==> config.mk <==
export PLATFORM = asap7
export DESIGN_NAME = dot_product_ctrl
export DESIGN_NICKNAME = d
export VERILOG_FILES = /design/src/rtl/dot_product_ctrl.sv
export SDC_FILE = /design/constraint.sdc
export NUM_CORES = 1
export LEC_CHECK = 0
export BUFFER_PORTS_ARGS = -buffer_cell BUFx2_ASAP7_75t_R
export CORE_AREA = 1 1 16.4 12
export CORNER = TC
export CTS_CLUSTER_DIAMETER = 5
export CTS_CLUSTER_SIZE = 20
export DETAILED_ROUTE_END_ITERATION = 12
export DIE_AREA = 0 0 17.4 13
export HOLD_SLACK_MARGIN = 15.0
export PLACE_DENSITY = 0.64
export SLEW_MARGIN = 15
export SYNTH_ARGS = -nofsm -noshare
export SYNTH_HDL_FRONTEND = slang
export SYNTH_SLANG_ARGS = --single-unit
==> constraint.sdc <==
# times in ps, capacitances in fF
create_clock -name clk -period 1633 [get_ports clk]
set_clock_uncertainty 20 [all_clocks]
set_input_delay 81.65 -clock clk [delete_from_list [all_inputs] [get_ports clk]]
set_output_delay 81.65 -clock clk [all_outputs]
set_load 0.5 [all_outputs]
==> src/rtl/dot_product_ctrl.sv <==
// Dot-product sequencer: streams A/B operands from two 1-cycle-latency memories and
// multiply-accumulates them. Define DOT_PRODUCT_CTRL_SAT_EN for saturating accumulation.
module dot_product_ctrl #(
   parameter int unsigned DATA_WIDTH = 8,
   parameter int unsigned ADDR_WIDTH = 4,
   parameter int unsigned ACC_WIDTH  = 16
) (
   input  logic                    clk,
   input  logic                    rst_n,
   input  logic                    start,
   input  logic [ADDR_WIDTH:0]     length,
   output logic                    busy,
   output logic                    mem_read_en,
   output logic [ADDR_WIDTH-1:0]   mem_read_address,
   input  logic [DATA_WIDTH-1:0]   mem_a_data,
   input  logic [DATA_WIDTH-1:0]   mem_b_data,
   output logic [ACC_WIDTH-1:0]    result,
   output logic                    result_valid,
   input  logic                    result_ready
);

   localparam int unsigned LEN_WIDTH  = ADDR_WIDTH + 1;
   localparam int unsigned PROD_WIDTH = 2 * DATA_WIDTH;
   localparam logic [LEN_WIDTH-1:0] MAX_LEN = LEN_WIDTH'(2 ** ADDR_WIDTH);

   typedef enum logic [1:0] {IDLE, READ, DRAIN, DONE} state_t;

   state_t                 state, state_nxt;
   logic [ADDR_WIDTH-1:0]  addr, addr_nxt;
   logic [ADDR_WIDTH-1:0]  last_addr, last_addr_nxt;
   logic [ACC_WIDTH-1:0]   acc, acc_nxt, acc_sum;
   logic [ACC_WIDTH-1:0]   prod_acc;
   logic [PROD_WIDTH-1:0]  prod;
   logic [LEN_WIDTH-1:0]   len_clamped;
   logic                   rd_vld;

   // Product of the operand pair returned this cycle, sized to the accumulator
   always_comb begin
      prod     = PROD_WIDTH'(mem_a_data) * PROD_WIDTH'(mem_b_data);
      prod_acc = ACC_WIDTH'(prod);
   end

`ifdef DOT_PRODUCT_CTRL_SAT_EN
   localparam int unsigned SUM_WIDTH = ACC_WIDTH + 1;
   logic [SUM_WIDTH-1:0] sum_wide;

   // Adding a non-negative term to max overflows again, so max sticks until cleared
   always_comb begin
      sum_wide = SUM_WIDTH'(acc) + SUM_WIDTH'(prod_acc);
      acc_sum  = sum_wide[ACC_WIDTH] ? '1 : sum_wide[ACC_WIDTH-1:0];
   end
`else
   always_comb begin
      acc_sum = acc + prod_acc;
   end
`endif

   always_comb begin
      len_clamped = (length > MAX_LEN) ? MAX_LEN : length;
   end

   always_ff @(posedge clk) begin
      if (!rst_n) begin
         state <= IDLE;
      end else begin
         state <= state_nxt;
      end
   end

   always_comb begin
      state_nxt     = state;
      addr_nxt      = addr;
      last_addr_nxt = last_addr;
      acc_nxt       = rd_vld ? acc_sum : acc;
      case (state)
         IDLE: begin
            if (start) begin
               acc_nxt  = '0;
               addr_nxt = '0;
               if (length != '0) begin
                  state_nxt     = READ;
                  last_addr_nxt = ADDR_WIDTH'(len_clamped - LEN_WIDTH'(1));
               end else begin
                  state_nxt = DONE;
               end
            end
         end
         READ: begin
            if (addr == last_addr) begin
               state_nxt = DRAIN;
            end else begin
               addr_nxt = addr + ADDR_WIDTH'(1);
            end
         end
         DRAIN: begin
            state_nxt = DONE;
         end
         DONE: begin
            if (result_ready) begin
               state_nxt = IDLE;
            end
         end
         default: begin
            state_nxt = IDLE;
         end
      endcase
   end

   // Datapath and output registers; outputs follow the next state so they align with it
   always_ff @(posedge clk) begin
      if (!rst_n) begin
         addr         <= '0;
         last_addr    <= '0;
         acc          <= '0;
         rd_vld       <= 1'b0;
         busy         <= 1'b0;
         mem_read_en  <= 1'b0;
         result_valid <= 1'b0;
         result       <= '0;
      end else begin
         addr         <= addr_nxt;
         last_addr    <= last_addr_nxt;
         acc          <= acc_nxt;
         rd_vld       <= mem_read_en;
         busy         <= (state_nxt != IDLE);
         mem_read_en  <= (state_nxt == READ);
         result_valid <= (state_nxt == DONE);
         if ((state_nxt == DONE) && (state != DONE)) begin
            result <= acc_nxt;
         end
      end
   end

   assign mem_read_address = addr;

endmodule

Yosys cells after proc, flatten, opt, wreduce, memory -nomap -nowiden

Cells that the tools add are included.

Output and inout port bits: 23
Flip-flop bits (word level): 46
Input bits: 25
Logic and storage cells: 42

Mux-type cells: 12
Magnitude comparators: 1
Reductions and logical operators: 7
$add $sub $neg: 3
Eq/ne operators: 9
Multiply operators: 1

Operators with widths:

| operator                                             | count |
|---|---|
| two-way mux 16 bit                                   | 3 |
| adder 16 bit                                         | 1 |
| multiplier 8 x 8 -> 16 bit                           | 1 |
| two-way mux 4 bit                                    | 3 |
| two-way mux 2 bit                                    | 4 |
| one-hot mux 2 bit (4 select lines)                   | 1 |
| one-hot mux 4 bit (2 select lines)                   | 1 |
| equality test 2 bit (second input constant)          | 3 |
| inequality test 2 bit (second input constant)        | 3 |
| AND reduction 3 bit                                  | 2 |
| > comparator 5 bit (second input constant)           | 1 |
| nonzero test 5 bit                                   | 1 |
| adder 4 x 1 -> 4 bit (second input constant)         | 1 |
| equality test 2 x 1 -> 1 bit (second input constant) | 2 |
| equality test 4 bit                                  | 1 |
| nonzero test 2 bit                                   | 2 |
| subtractor 4 x 1 -> 4 bit (second input constant)    | 1 |
| zero test 2 bit                                      | 1 |
| logical AND 1 bit                                    | 1 |

Longest topological paths before layout

Gate-level depths: netlist (run 1).

Depth in word-level cells: 6
Gate-level depth with buffers: 16
Gate-level depth less buffers: 15

Least setup slack after synthesis (run 1)

OpenSTA, ideal clock, no wires.

Path type: input-to-reg
Start point: input mem_b_data[0]
End point: register result[15]
Required time: 1,606.2 ps
Setup slack: 942.8 ps
Library setup time: 6.8 ps
Path buffers: 1
Cell stages on the path: 14
Data arrival time: 663.5 ps
Cells stage by stage: BUFx2 NAND2x1 FAx1 FAx1 INVx1 FAx1 INVx1 FAx1 NOR2x2 AOI211x1 OA31x2 AOI211x1 OR5x1 OA211x2

Word-level cells in the longest chain between the ends: 5

Ends and longest elaborated chain:

| item                           | line | RTL |
|---|---|---|
| start, declared                | 16   | `input logic [DATA_WIDTH-1:0] mem_b_data,` |
| multiplier 8 x 8 -> 16 bit (*) | 39   | `prod = PROD_WIDTH'(mem_a_data) * PROD_WIDTH'(mem_b_data);` |
| adder 16 bit (*)               | 54   | `acc_sum = acc + prod_acc;` |
| two-way mux 16 bit (*)         | 74   | `acc_nxt = rd_vld ? acc_sum : acc;` |
| two-way mux 16 bit             | 77   | `if (start) begin` |
| two-way mux 16 bit (*)         | 75   | `case (state)` |
| end signal, assigned           | 129  | `result <= acc_nxt;` |
| end, declared                  | 17   | `output logic [ACC_WIDTH-1:0] result,` |

Mark *: on every way between the ends. The rest lies on a longest branch, timed or not.
A chain may end at the register's enable or synchronous reset.

Worst setup path in the final report (run 1)

Start point: input mem_b_data[1]
End point: register result[15]

The elaborated chain is that of the path after synthesis.

==> impl_metrics.ini, run 1 <==
[route]
drtPass1Iterations = 3
viasPerCell = 6.63
wire_per_inst_um = 1.82
m2_length_um = 553
wirelength_um = 1200
drtAntennaViolNets = 0
wl_m4_um = 77
vias = 4342
dr.first_iter.drc_count = 96
wl_m3_um = 538
drc = 0

[clock_network]
clockRootBuffer = BUFx4
cts-buffers-inserted = 5
clk_pin_slew_ps = 25
cts_num_sinks = 46
clockBufferDepth = 2
hold_buffers = 0
post-cts-setup-buffers = 0
h-tree-depth = 2
clk_latency_ps = 58
cts_tree = built
cts_resized = 0

[timing]
setup_violations = 0
slew_viol_final = 0
max_freq_mhz = 1470
fin_tns_setup_ps = 0
grt_setup_unrepaired = false
fin_crit_sh_pct = 41.6
tightest_slew_ps = 186
finalHoldViolations = 0
relSlewSlack_pct = 41.8
period_needed_ps = 679

[global_routing]
grt_pass1_wl_um = 2020
grt_overflow = 0
grt_use_total_pct = 6.75
grt.busiest_layer = M2
grt_pass1_vias = 4306
gr-usage-m3_pct = 12.6
grt_use_m2_pct = 17.3
grt_use_m4_pct = 1.96
grt_max_degree = 43

[power_and_ir_drop]
powerDensity_mw_per_mm2 = 2830
cellLeakagePower_nw = 57.4
ir_drop_uv = 959
p_total_mw = 0.199

[hold_path]
min_to = result_valid
hp-class = in -> reg
hold_start = result_ready
whs_path_depth = 3

[yosys]
postSynthCellCount = 546
syn_area_per_cell_um2 = 0.120
synthesis.area_um2 = 65.3
yosysSeqAreaShare_pct = 20.5
ys_seq_elements = 46
syn_nets = 618
synthArstFlopShare_pct = 0
yosys_warnings = 1
synth.distinct_cells = 35
synthFlopType = DFFHQNx1

[floorplanning]
start_util_pct = 39.4
die_w_um = 17.4
core.rowCount = 40
core_area_um2 = 166
dieArea_um2 = 226
dieHeight_um = 13
io_pins = 48

[placed_design]
dp_hpwl_um = 1010
io_buffers = 47
gp_routability_congestion = 0.571
place_area_um2 = 69.2

[critical_path]
r2r_start = acc[6]
worstReg2RegEnd = result[15]
start_kind = input pin
critical_path_class = in -> reg
rrSetupSlack_ps = 970
crit_arrival_ps = 713
path_max_fanout = 14
cp.required_ps = 1667
reg2reg_depth = 12
end_kind = register

[layout]
utilization_pct = 42.4
syn_to_final_growth_pct = 7.39
drive_gt1_share_pct = 40.2
final_nets = 646
design_area_um2 = 70.2
fill_cells = 849
diodes = 0
regArea_um2 = 13.4
multi_input_area_um2 = 45.8

[run]
max_cap_violations = 0

[outcome]
outcome = finished, final reports clean
-- worst max-delay path by stage --
stage          slack (ps)          start  depth (start not counted)          to
3_3_place_gp          912  mem_b_data[1]                         14  result[15]
3_5_place_dp          900  mem_b_data[1]                         14  result[15]
6_report              954  mem_b_data[1]                         14  result[15]
5_1_grt               930  mem_b_data[1]                         14  result[15]
2_1_floorplan         943  mem_b_data[0]                         14  result[15]
4_1_cts               960  mem_b_data[1]                         14  result[15]
-- critical path, stage by stage --
cell	delay, ps
BUFx2	35
NAND2x1	26
FAx1	61
FAx1	51
INVx1	19
FAx1	40
INVx1	19
FAx1	129
NOR2x2	34
AOI211x1	33
OA31x2	49
AOI211x1	37
OR5x1	51
OA211x2	38
-- metrics by stage --
stage          hold slack, ps  std cells  setup slack, ps
3_3_place_gp             44.8        647              912
3_5_place_dp             44.7        647              900
6_report                 34.7        655              954
4_1_cts                  33.7        655              960
2_1_floorplan            43.3        546              943
5_1_grt                  32.7        655              930
-- per-layer routing --
layer | vias to the layer above | part of all wire, %
M1 | 1690 | -
M2 | 2460 | 46
M3 | 168 | 45
M4 | 24 | 6.4
M5 | 0 | 2.1
M6 | 0 | 0
M7 | - | 0
-- cell families (layout without fill, tap and decap cells) --
logic type / Yosys count / after routing / share of synthesized area, %
fa+ha+maj: 59 / 59 / 17.1
flops: 46 / 46 / 20.5
simple gates: 189 / 189 / 26.4
xor+xnor: 47 / 47 / 11.5
compound gates: 85 / 85 / 15.1
buf+inv: 120 / 149 / 9.31
-- cells in the mapped netlist (all sizes together) (2+ instances only) --
| cell type | instances | area, µm² |
|---|---|---|
| OR3 | 9 | 0.787 |
| AND3 | 21 | 1.84 |
| OA21 | 15 | 1.53 |
| AOI211 | 4 | 0.700 |
| NAND3 | 3 | 0.481 |
| XNOR2 | 36 | 5.77 |
| OA211 | 11 | 1.28 |
| AND2 | 75 | 6.56 |
| AO221 | 3 | 0.437 |
| OAI21 | 13 | 1.52 |
| NAND2 | 36 | 3.15 |
| FA | 47 | 9.59 |
| NOR3 | 3 | 0.481 |
| MAJ | 12 | 1.57 |
| NOR2 | 20 | 1.81 |
| OR2 | 10 | 0.875 |
| XOR2 | 11 | 1.76 |
| DFFHQN | 46 | 13.4 |
| OA31 | 2 | 0.437 |
| AOI21 | 7 | 0.816 |
| BUF | 27 | 2.01 |
| AND4 | 6 | 0.612 |
| INV | 93 | 4.07 |
| OR4 | 4 | 0.423 |
| AO32 | 11 | 1.28 |
| AO21 | 15 | 1.31 |
-- report_power, final --
group	internal (mW)	switching, mW
sequential	0.0404	0.00344
combinational	0.0629	0.0701
clock	0.0109	0.0109
-- layout by cell type (no fill, tap or decap), types with 3 or more instances in the layout --
master    instances
AND2x2           75
AND3x1           21
AND4x1            6
AO21x1           15
AO221x1           3
AO32x1           11
AOI211x1          4
AOI21x1           7
BUFx2            47
BUFx4             5
DFFHQNx1         46
FAx1             47
INVx1            93
MAJx2            12
NAND2x1          36
NAND3x1           3
NOR2x1           19
NOR3x1            3
OA211x2          11
OA21x2           15
OAI21x1          13
OR2x2            10
OR3x1             9
OR4x1             3
XNOR2x2          36
XOR2x2           11
-- area by class of cell --
| cell class | count | area share (%) |
|---|---|---|
| timing repair buffer | 48 | 5.01 |
| clock buffer | 7 | 1.31 |
| inverter | 93 | 5.80 |
| multi-input combinational | 380 | 65.3 |
| sequential | 46 | 19.1 |
| clock inverter | 1 | 0.104 |
| tap | 80 | 3.33 |
-- state kept, by name (all words and copies together) (netlist names) --
name	flops
rd_vld	1
acc	16
last_addr	4
mem_read_address	4
result	16
busy	1
mem_read_en	1
result_valid	1
state	2
No activity file was read; power rests on OpenSTA's default activity.
==> run 2, diff against run 1 <==
==> constraint.sdc (replaced) <==
# times in ps, capacitances in fF
create_clock -name clk -period 673 [get_ports clk]
set_clock_uncertainty 20 [all_clocks]
set_input_delay 33.65 -clock clk [delete_from_list [all_inputs] [get_ports clk]]
set_output_delay 33.65 -clock clk [all_outputs]
set_load 0.5 [all_outputs]
==> run 2 against run 1 <==
Effect of this change: non-clock buffer count grew 10; combinational power grew 150%; critical path depth shrank 3; die area is the same; hold slack lost 18 ps; sequential power grew 150%; cell count grew 1.5%; global-route usage grew 0.16 points; routed wire length grew 2.6%; clock-buffer cell count shrank 2; first-iteration DRC count shrank 56%.
==> impl_metrics.ini, run 2 (synthesis gave the netlist of run 1 again) <==
[global_routing]
grt_pass1_vias = 4367
grt_pass1_wl_um = 2070
grt_use_total_pct = 6.91
grt_overflow = 0
grt_max_degree = 43

[critical_path]
critical_path_class = reg -> reg
cp.required_ps = 709
end_kind = register
reg2reg_depth = 11
start_kind = register
crit_arrival_ps = 666
path_max_fanout = 4

[power_and_ir_drop]
cellLeakagePower_nw = 57.8
powerDensity_mw_per_mm2 = 6830
p_total_mw = 0.483
ir_drop_uv = 2060

[timing]
setup_violations = 0
grt_setup_unrepaired = false
tightest_slew_ps = 199
finalHoldViolations = 0
max_freq_mhz = 1590
slew_viol_final = 0
fin_crit_sh_pct = 93.6
relSlewSlack_pct = 37.7
holdWs_ps = 16.3
period_needed_ps = 630

[outcome]
outcome = finished, final reports clean

[layout]
syn_to_final_growth_pct = 8.28
largestRegisters = acc x16, result x16
final_cell_mix = 93 x INVx1, 75 x AND2x2, 51 x BUFx2, 47 x FAx1, 46 x DFFHQNx1
final_nets = 656
final_common_cell = INVx1
diodes = 0
fill_cells = 810
multi_input_area_um2 = 45.8
design_area_um2 = 70.7
drive_gt1_share_pct = 41.2
regArea_um2 = 13.4

[clock_network]
h-tree-depth = 2
cts_num_sinks = 46
clockBufferDepth = 2
cts_tree = built
clk_pin_slew_ps = 29
clk_latency_ps = 60
cts-buffers-inserted = 5
clockRootBuffer = BUFx4

[placed_design]
dp_hpwl_um = 1040
place_area_um2 = 69.5
gp_routability_congestion = 0.568
io_buffers = 47

[route]
vias = 4521
dr.first_iter.drc_count = 42
drc = 0
wirelength_um = 1230
viasPerCell = 6.80
wire_per_inst_um = 1.84
drtAntennaViolNets = 0
drtPass1Iterations = 4

[floorplanning]
core_area_um2 = 166
dieHeight_um = 13
io_pins = 48
die_w_um = 17.4
dieArea_um2 = 226
start_util_pct = 39.4
core.rowCount = 40

[hold_path]
whs_path_depth = 5
hp-class = in -> reg

[run]
max_cap_violations = 0
run 2: path summary, 6_finish.rpt:
| kind | slack, ps | start | endpoint |
|---|---|---|---|
| max | 43 | acc[5] | result[10] |
| min | 16 | result_ready | result_valid |
| max reg2reg | 43 | acc[5] | result[10] |
| min reg2reg | 43 | mem_read_en | rd_vld |
run 2: power by group:
| group | switching, mW | internal, mW | leakage, nW | total [mW] |
|---|---|---|---|---|
| registers | 0.0104 | 0.0981 | 10.2 | 0.109 |
| clock network | 0.0285 | 0.0157 | 0.878 | 0.0443 |
| logic | 0.171 | 0.159 | 46.8 | 0.330 |
| total | 0.210 | 0.273 | 57.8 | 0.483 |
run 2: what timing repair did:
item,4_1_cts,5_1_grt
setup endpoints to repair,0,6
hold buffers,3,1
setup buffers,0,2
hold endpoints to repair,8,1
resized for setup,0,0
run 2: layout make-up:
class | count | share of cell area [%]
inverter | 93 | 5.75
clock buffer | 5 | 0.721
multi-input combinational | 380 | 64.8
timing repair buffer | 58 | 6.12
sequential | 46 | 19.0
clock inverter | 3 | 0.350
tap | 80 | 3.30
run 2: metal layers:
layer	wire [µm]	vias to the layer above	track usage (%)
M2	531	2530	17.4
M5	28	0	1.29
M7	0	-	0
M6	0	0	0
M3	549	245	12.8
M4	116	36	2.27
M1	-	1710	-
run 2: through the flow:
stage | util (%) | worst slack [ps] | std cells | setup TNS [ps]
after floorplan | - | 30.8 | 546 | 0
after global placement | 42.0 | 11.5 | 651 | 0
after detailed placement | 42.0 | -2.40 | 651 | -4.37
after CTS | 42.6 | 4.83 | 662 | 0
after global routing | 42.7 | 14.3 | 665 | 0
final | 42.7 | 43.0 | 665 | 0
run 2: critical path, cell delays in order (launching register included):
cell	delay, ps
DFFHQNx1	71
FAx1	68
FAx1	80
XOR2x2	46
FAx1	102
FAx1	49
INVx1	22
AO221x1	37
AND2x2	29
OA211x2	32
AO221x1	36
AO32x1	34
==> run 3, diff against run 2 <==
--- a/config.mk
+++ b/config.mk
@@ -6,12 +6,12 @@
 export NUM_CORES = 1
 export LEC_CHECK = 0
 export BUFFER_PORTS_ARGS = -buffer_cell BUFx2_ASAP7_75t_R
-export CORE_AREA = 1 1 16.4 12
+export CORE_AREA = 1.5 1.5 16.9 12.5
 export CORNER = TC
 export CTS_CLUSTER_DIAMETER = 5
 export CTS_CLUSTER_SIZE = 20
 export DETAILED_ROUTE_END_ITERATION = 12
-export DIE_AREA = 0 0 17.4 13
+export DIE_AREA = 0 0 18.4 14
 export HOLD_SLACK_MARGIN = 15.0
 export PLACE_DENSITY = 0.64
 export SLEW_MARGIN = 15
==> run 3 against run 2 <==
Effect of this change: first-iteration DRC count up 60%; via count down 0.82%; die area up 14%; combinational power about the same; critical path depth up 3; clock-buffer cell count up 1; clock power up 36%; sequential power about the same; cell count unchanged; critical path type unchanged; largest cell class unchanged.
==> impl_metrics.ini, run 3 (synthesis gave the netlist of run 1 again) <==
[critical_path]
reg2reg_depth = 14
max_stage_delay_ps = 101
cp.required_ps = 709
path_max_fanout = 6
end_kind = register
crit_family = adder cells
cp_num_cells = 14
start_kind = register
critPathBufInv = 3
critical_path_class = reg -> reg
crit_arrival_ps = 656
crit_slowest_cell = FAx1
cp_cell_sequence = INVx1 > AND3x1 > NOR2x1 > FAx1 > INVx1 > FAx1 > INVx1 > FAx1 > XNOR2x2 > OR3x1 > OA31x2 > AOI211x1 > OR5x1 > OA211x2

[route]
drtAntennaViolNets = 0
vias = 4484
wirelength_um = 1240
viasPerCell = 6.74
m2_length_um = 554
wl_m4_um = 107
wl_m3_um = 552
drc = 0
dr.first_iter.drc_count = 67
drtPass1Iterations = 4
wire_per_inst_um = 1.86

[timing]
relSlewSlack_pct = 39.4
finalHoldViolations = 0
period_needed_ps = 619
max_freq_mhz = 1610
fin_crit_sh_pct = 92.0
tightest_slew_ps = 194
grt_setup_unrepaired = false
setup_violations = 0
fin_tns_setup_ps = 0
holdWs_ps = 12.2
slew_viol_final = 0
worst_slack_ps = 53.5

[power_and_ir_drop]
powerDensity_mw_per_mm2 = 7020
p_total_mw = 0.499
cellLeakagePower_nw = 58.6
ir_drop_uv = 2350

[layout]
final_common_cell = INVx1
fin_cells = 665
syn_to_final_growth_pct = 8.90
largestRegisters = acc x16, result x16
final_nets = 656
utilization_pct = 43.0
final_cell_mix = 93 x INVx1, 75 x AND2x2, 51 x BUFx2, 47 x FAx1, 46 x DFFHQNx1
design_area_um2 = 71.2
drive_gt1_share_pct = 41.2
diodes = 0

[run]
max_cap_violations = 0

[global_routing]
grt_use_m4_pct = 1.85
grt_pass1_wl_um = 2070
grt_pass1_vias = 4370
gr-usage-m3_pct = 11.2
grt_max_degree = 43
grt.busiest_layer = M2
grt_use_m2_pct = 15.1
grt_use_total_pct = 5.94
grt_overflow = 0

[floorplanning]
core_area_um2 = 166
dieHeight_um = 14
dieArea_um2 = 258
start_util_pct = 39.4
core.rowCount = 40
die_w_um = 18.4
io_pins = 48

[hold_path]
hp-class = in -> reg
whs_path_depth = 2

[placed_design]
io_buffers = 47
gp_routability_congestion = 0.561
place_area_um2 = 69.5
dp_hpwl_um = 1060
pre_cts_slack_ps = 3.77
placed_cells = 651

[clock_network]
clk_pin_slew_ps = 29
h-tree-depth = 2
cts-buffers-inserted = 5
cts_resized = 0
clockBufferDepth = 2
cts_tree = built
clk_latency_ps = 59
clockRootBuffer = BUFx4
cts_num_sinks = 46

[outcome]
outcome = finished, final reports clean
==> run 3: path summary, 6_finish.rpt <==
path | start | end | slack, ps
hold reg to reg | mem_read_en | rd_vld | 40
setup / recovery | acc[8] | result[15] | 54
hold / removal | rst_n | acc[14] | 12
setup reg to reg | acc[8] | result[15] | 54
==> run 3: worst reg2reg max path: cells and delay by family, from the launching register on <==
| family | cells | stage delay [ps] |
|---|---|---|
| xor gates and xnor gates | 1 | 47 |
| adders and majority gates | 3 | 185 |
| and+or+nand+nor | 4 | 130 |
| AOI/OAI and AO/OA | 3 | 116 |
| buffers and inverters | 3 | 59 |
| DFF | 1 | 60 |
==> run 3: layout make-up <==
cell class	instances	area (µm²)
Fill cell	859	94.5
Clock buffer	6	0.948
Tap cell	80	2.33
Timing Repair Buffer	58	4.33
Multi-Input combinational cell	380	45.8
Clock inverter	2	0.219
Sequential cell	46	13.4
Inverter	93	4.07
==> run 3: metal layers <==
metal  vias up  part of all wire, %
M1        1710                    -
M2        2528                   45
M3         218                   45
M4          28                  8.6
M5           0                  1.9
M6           0                    0
M7           -                    0
==> run 3: repair_timing <==
item                                    in CTS  in global routing
hold buffers                                 4                  0
endpoints found under the hold margin        8                  0
setup buffers                                0                  2
endpoints found under the setup margin       0                  2
==> run 3: power breakdown <==
group / switching (mW) / internal, mW
Combinational: 0.171 / 0.159
Clock: 0.0298 / 0.0303
Sequential: 0.0105 / 0.0981
Total: 0.211 / 0.288
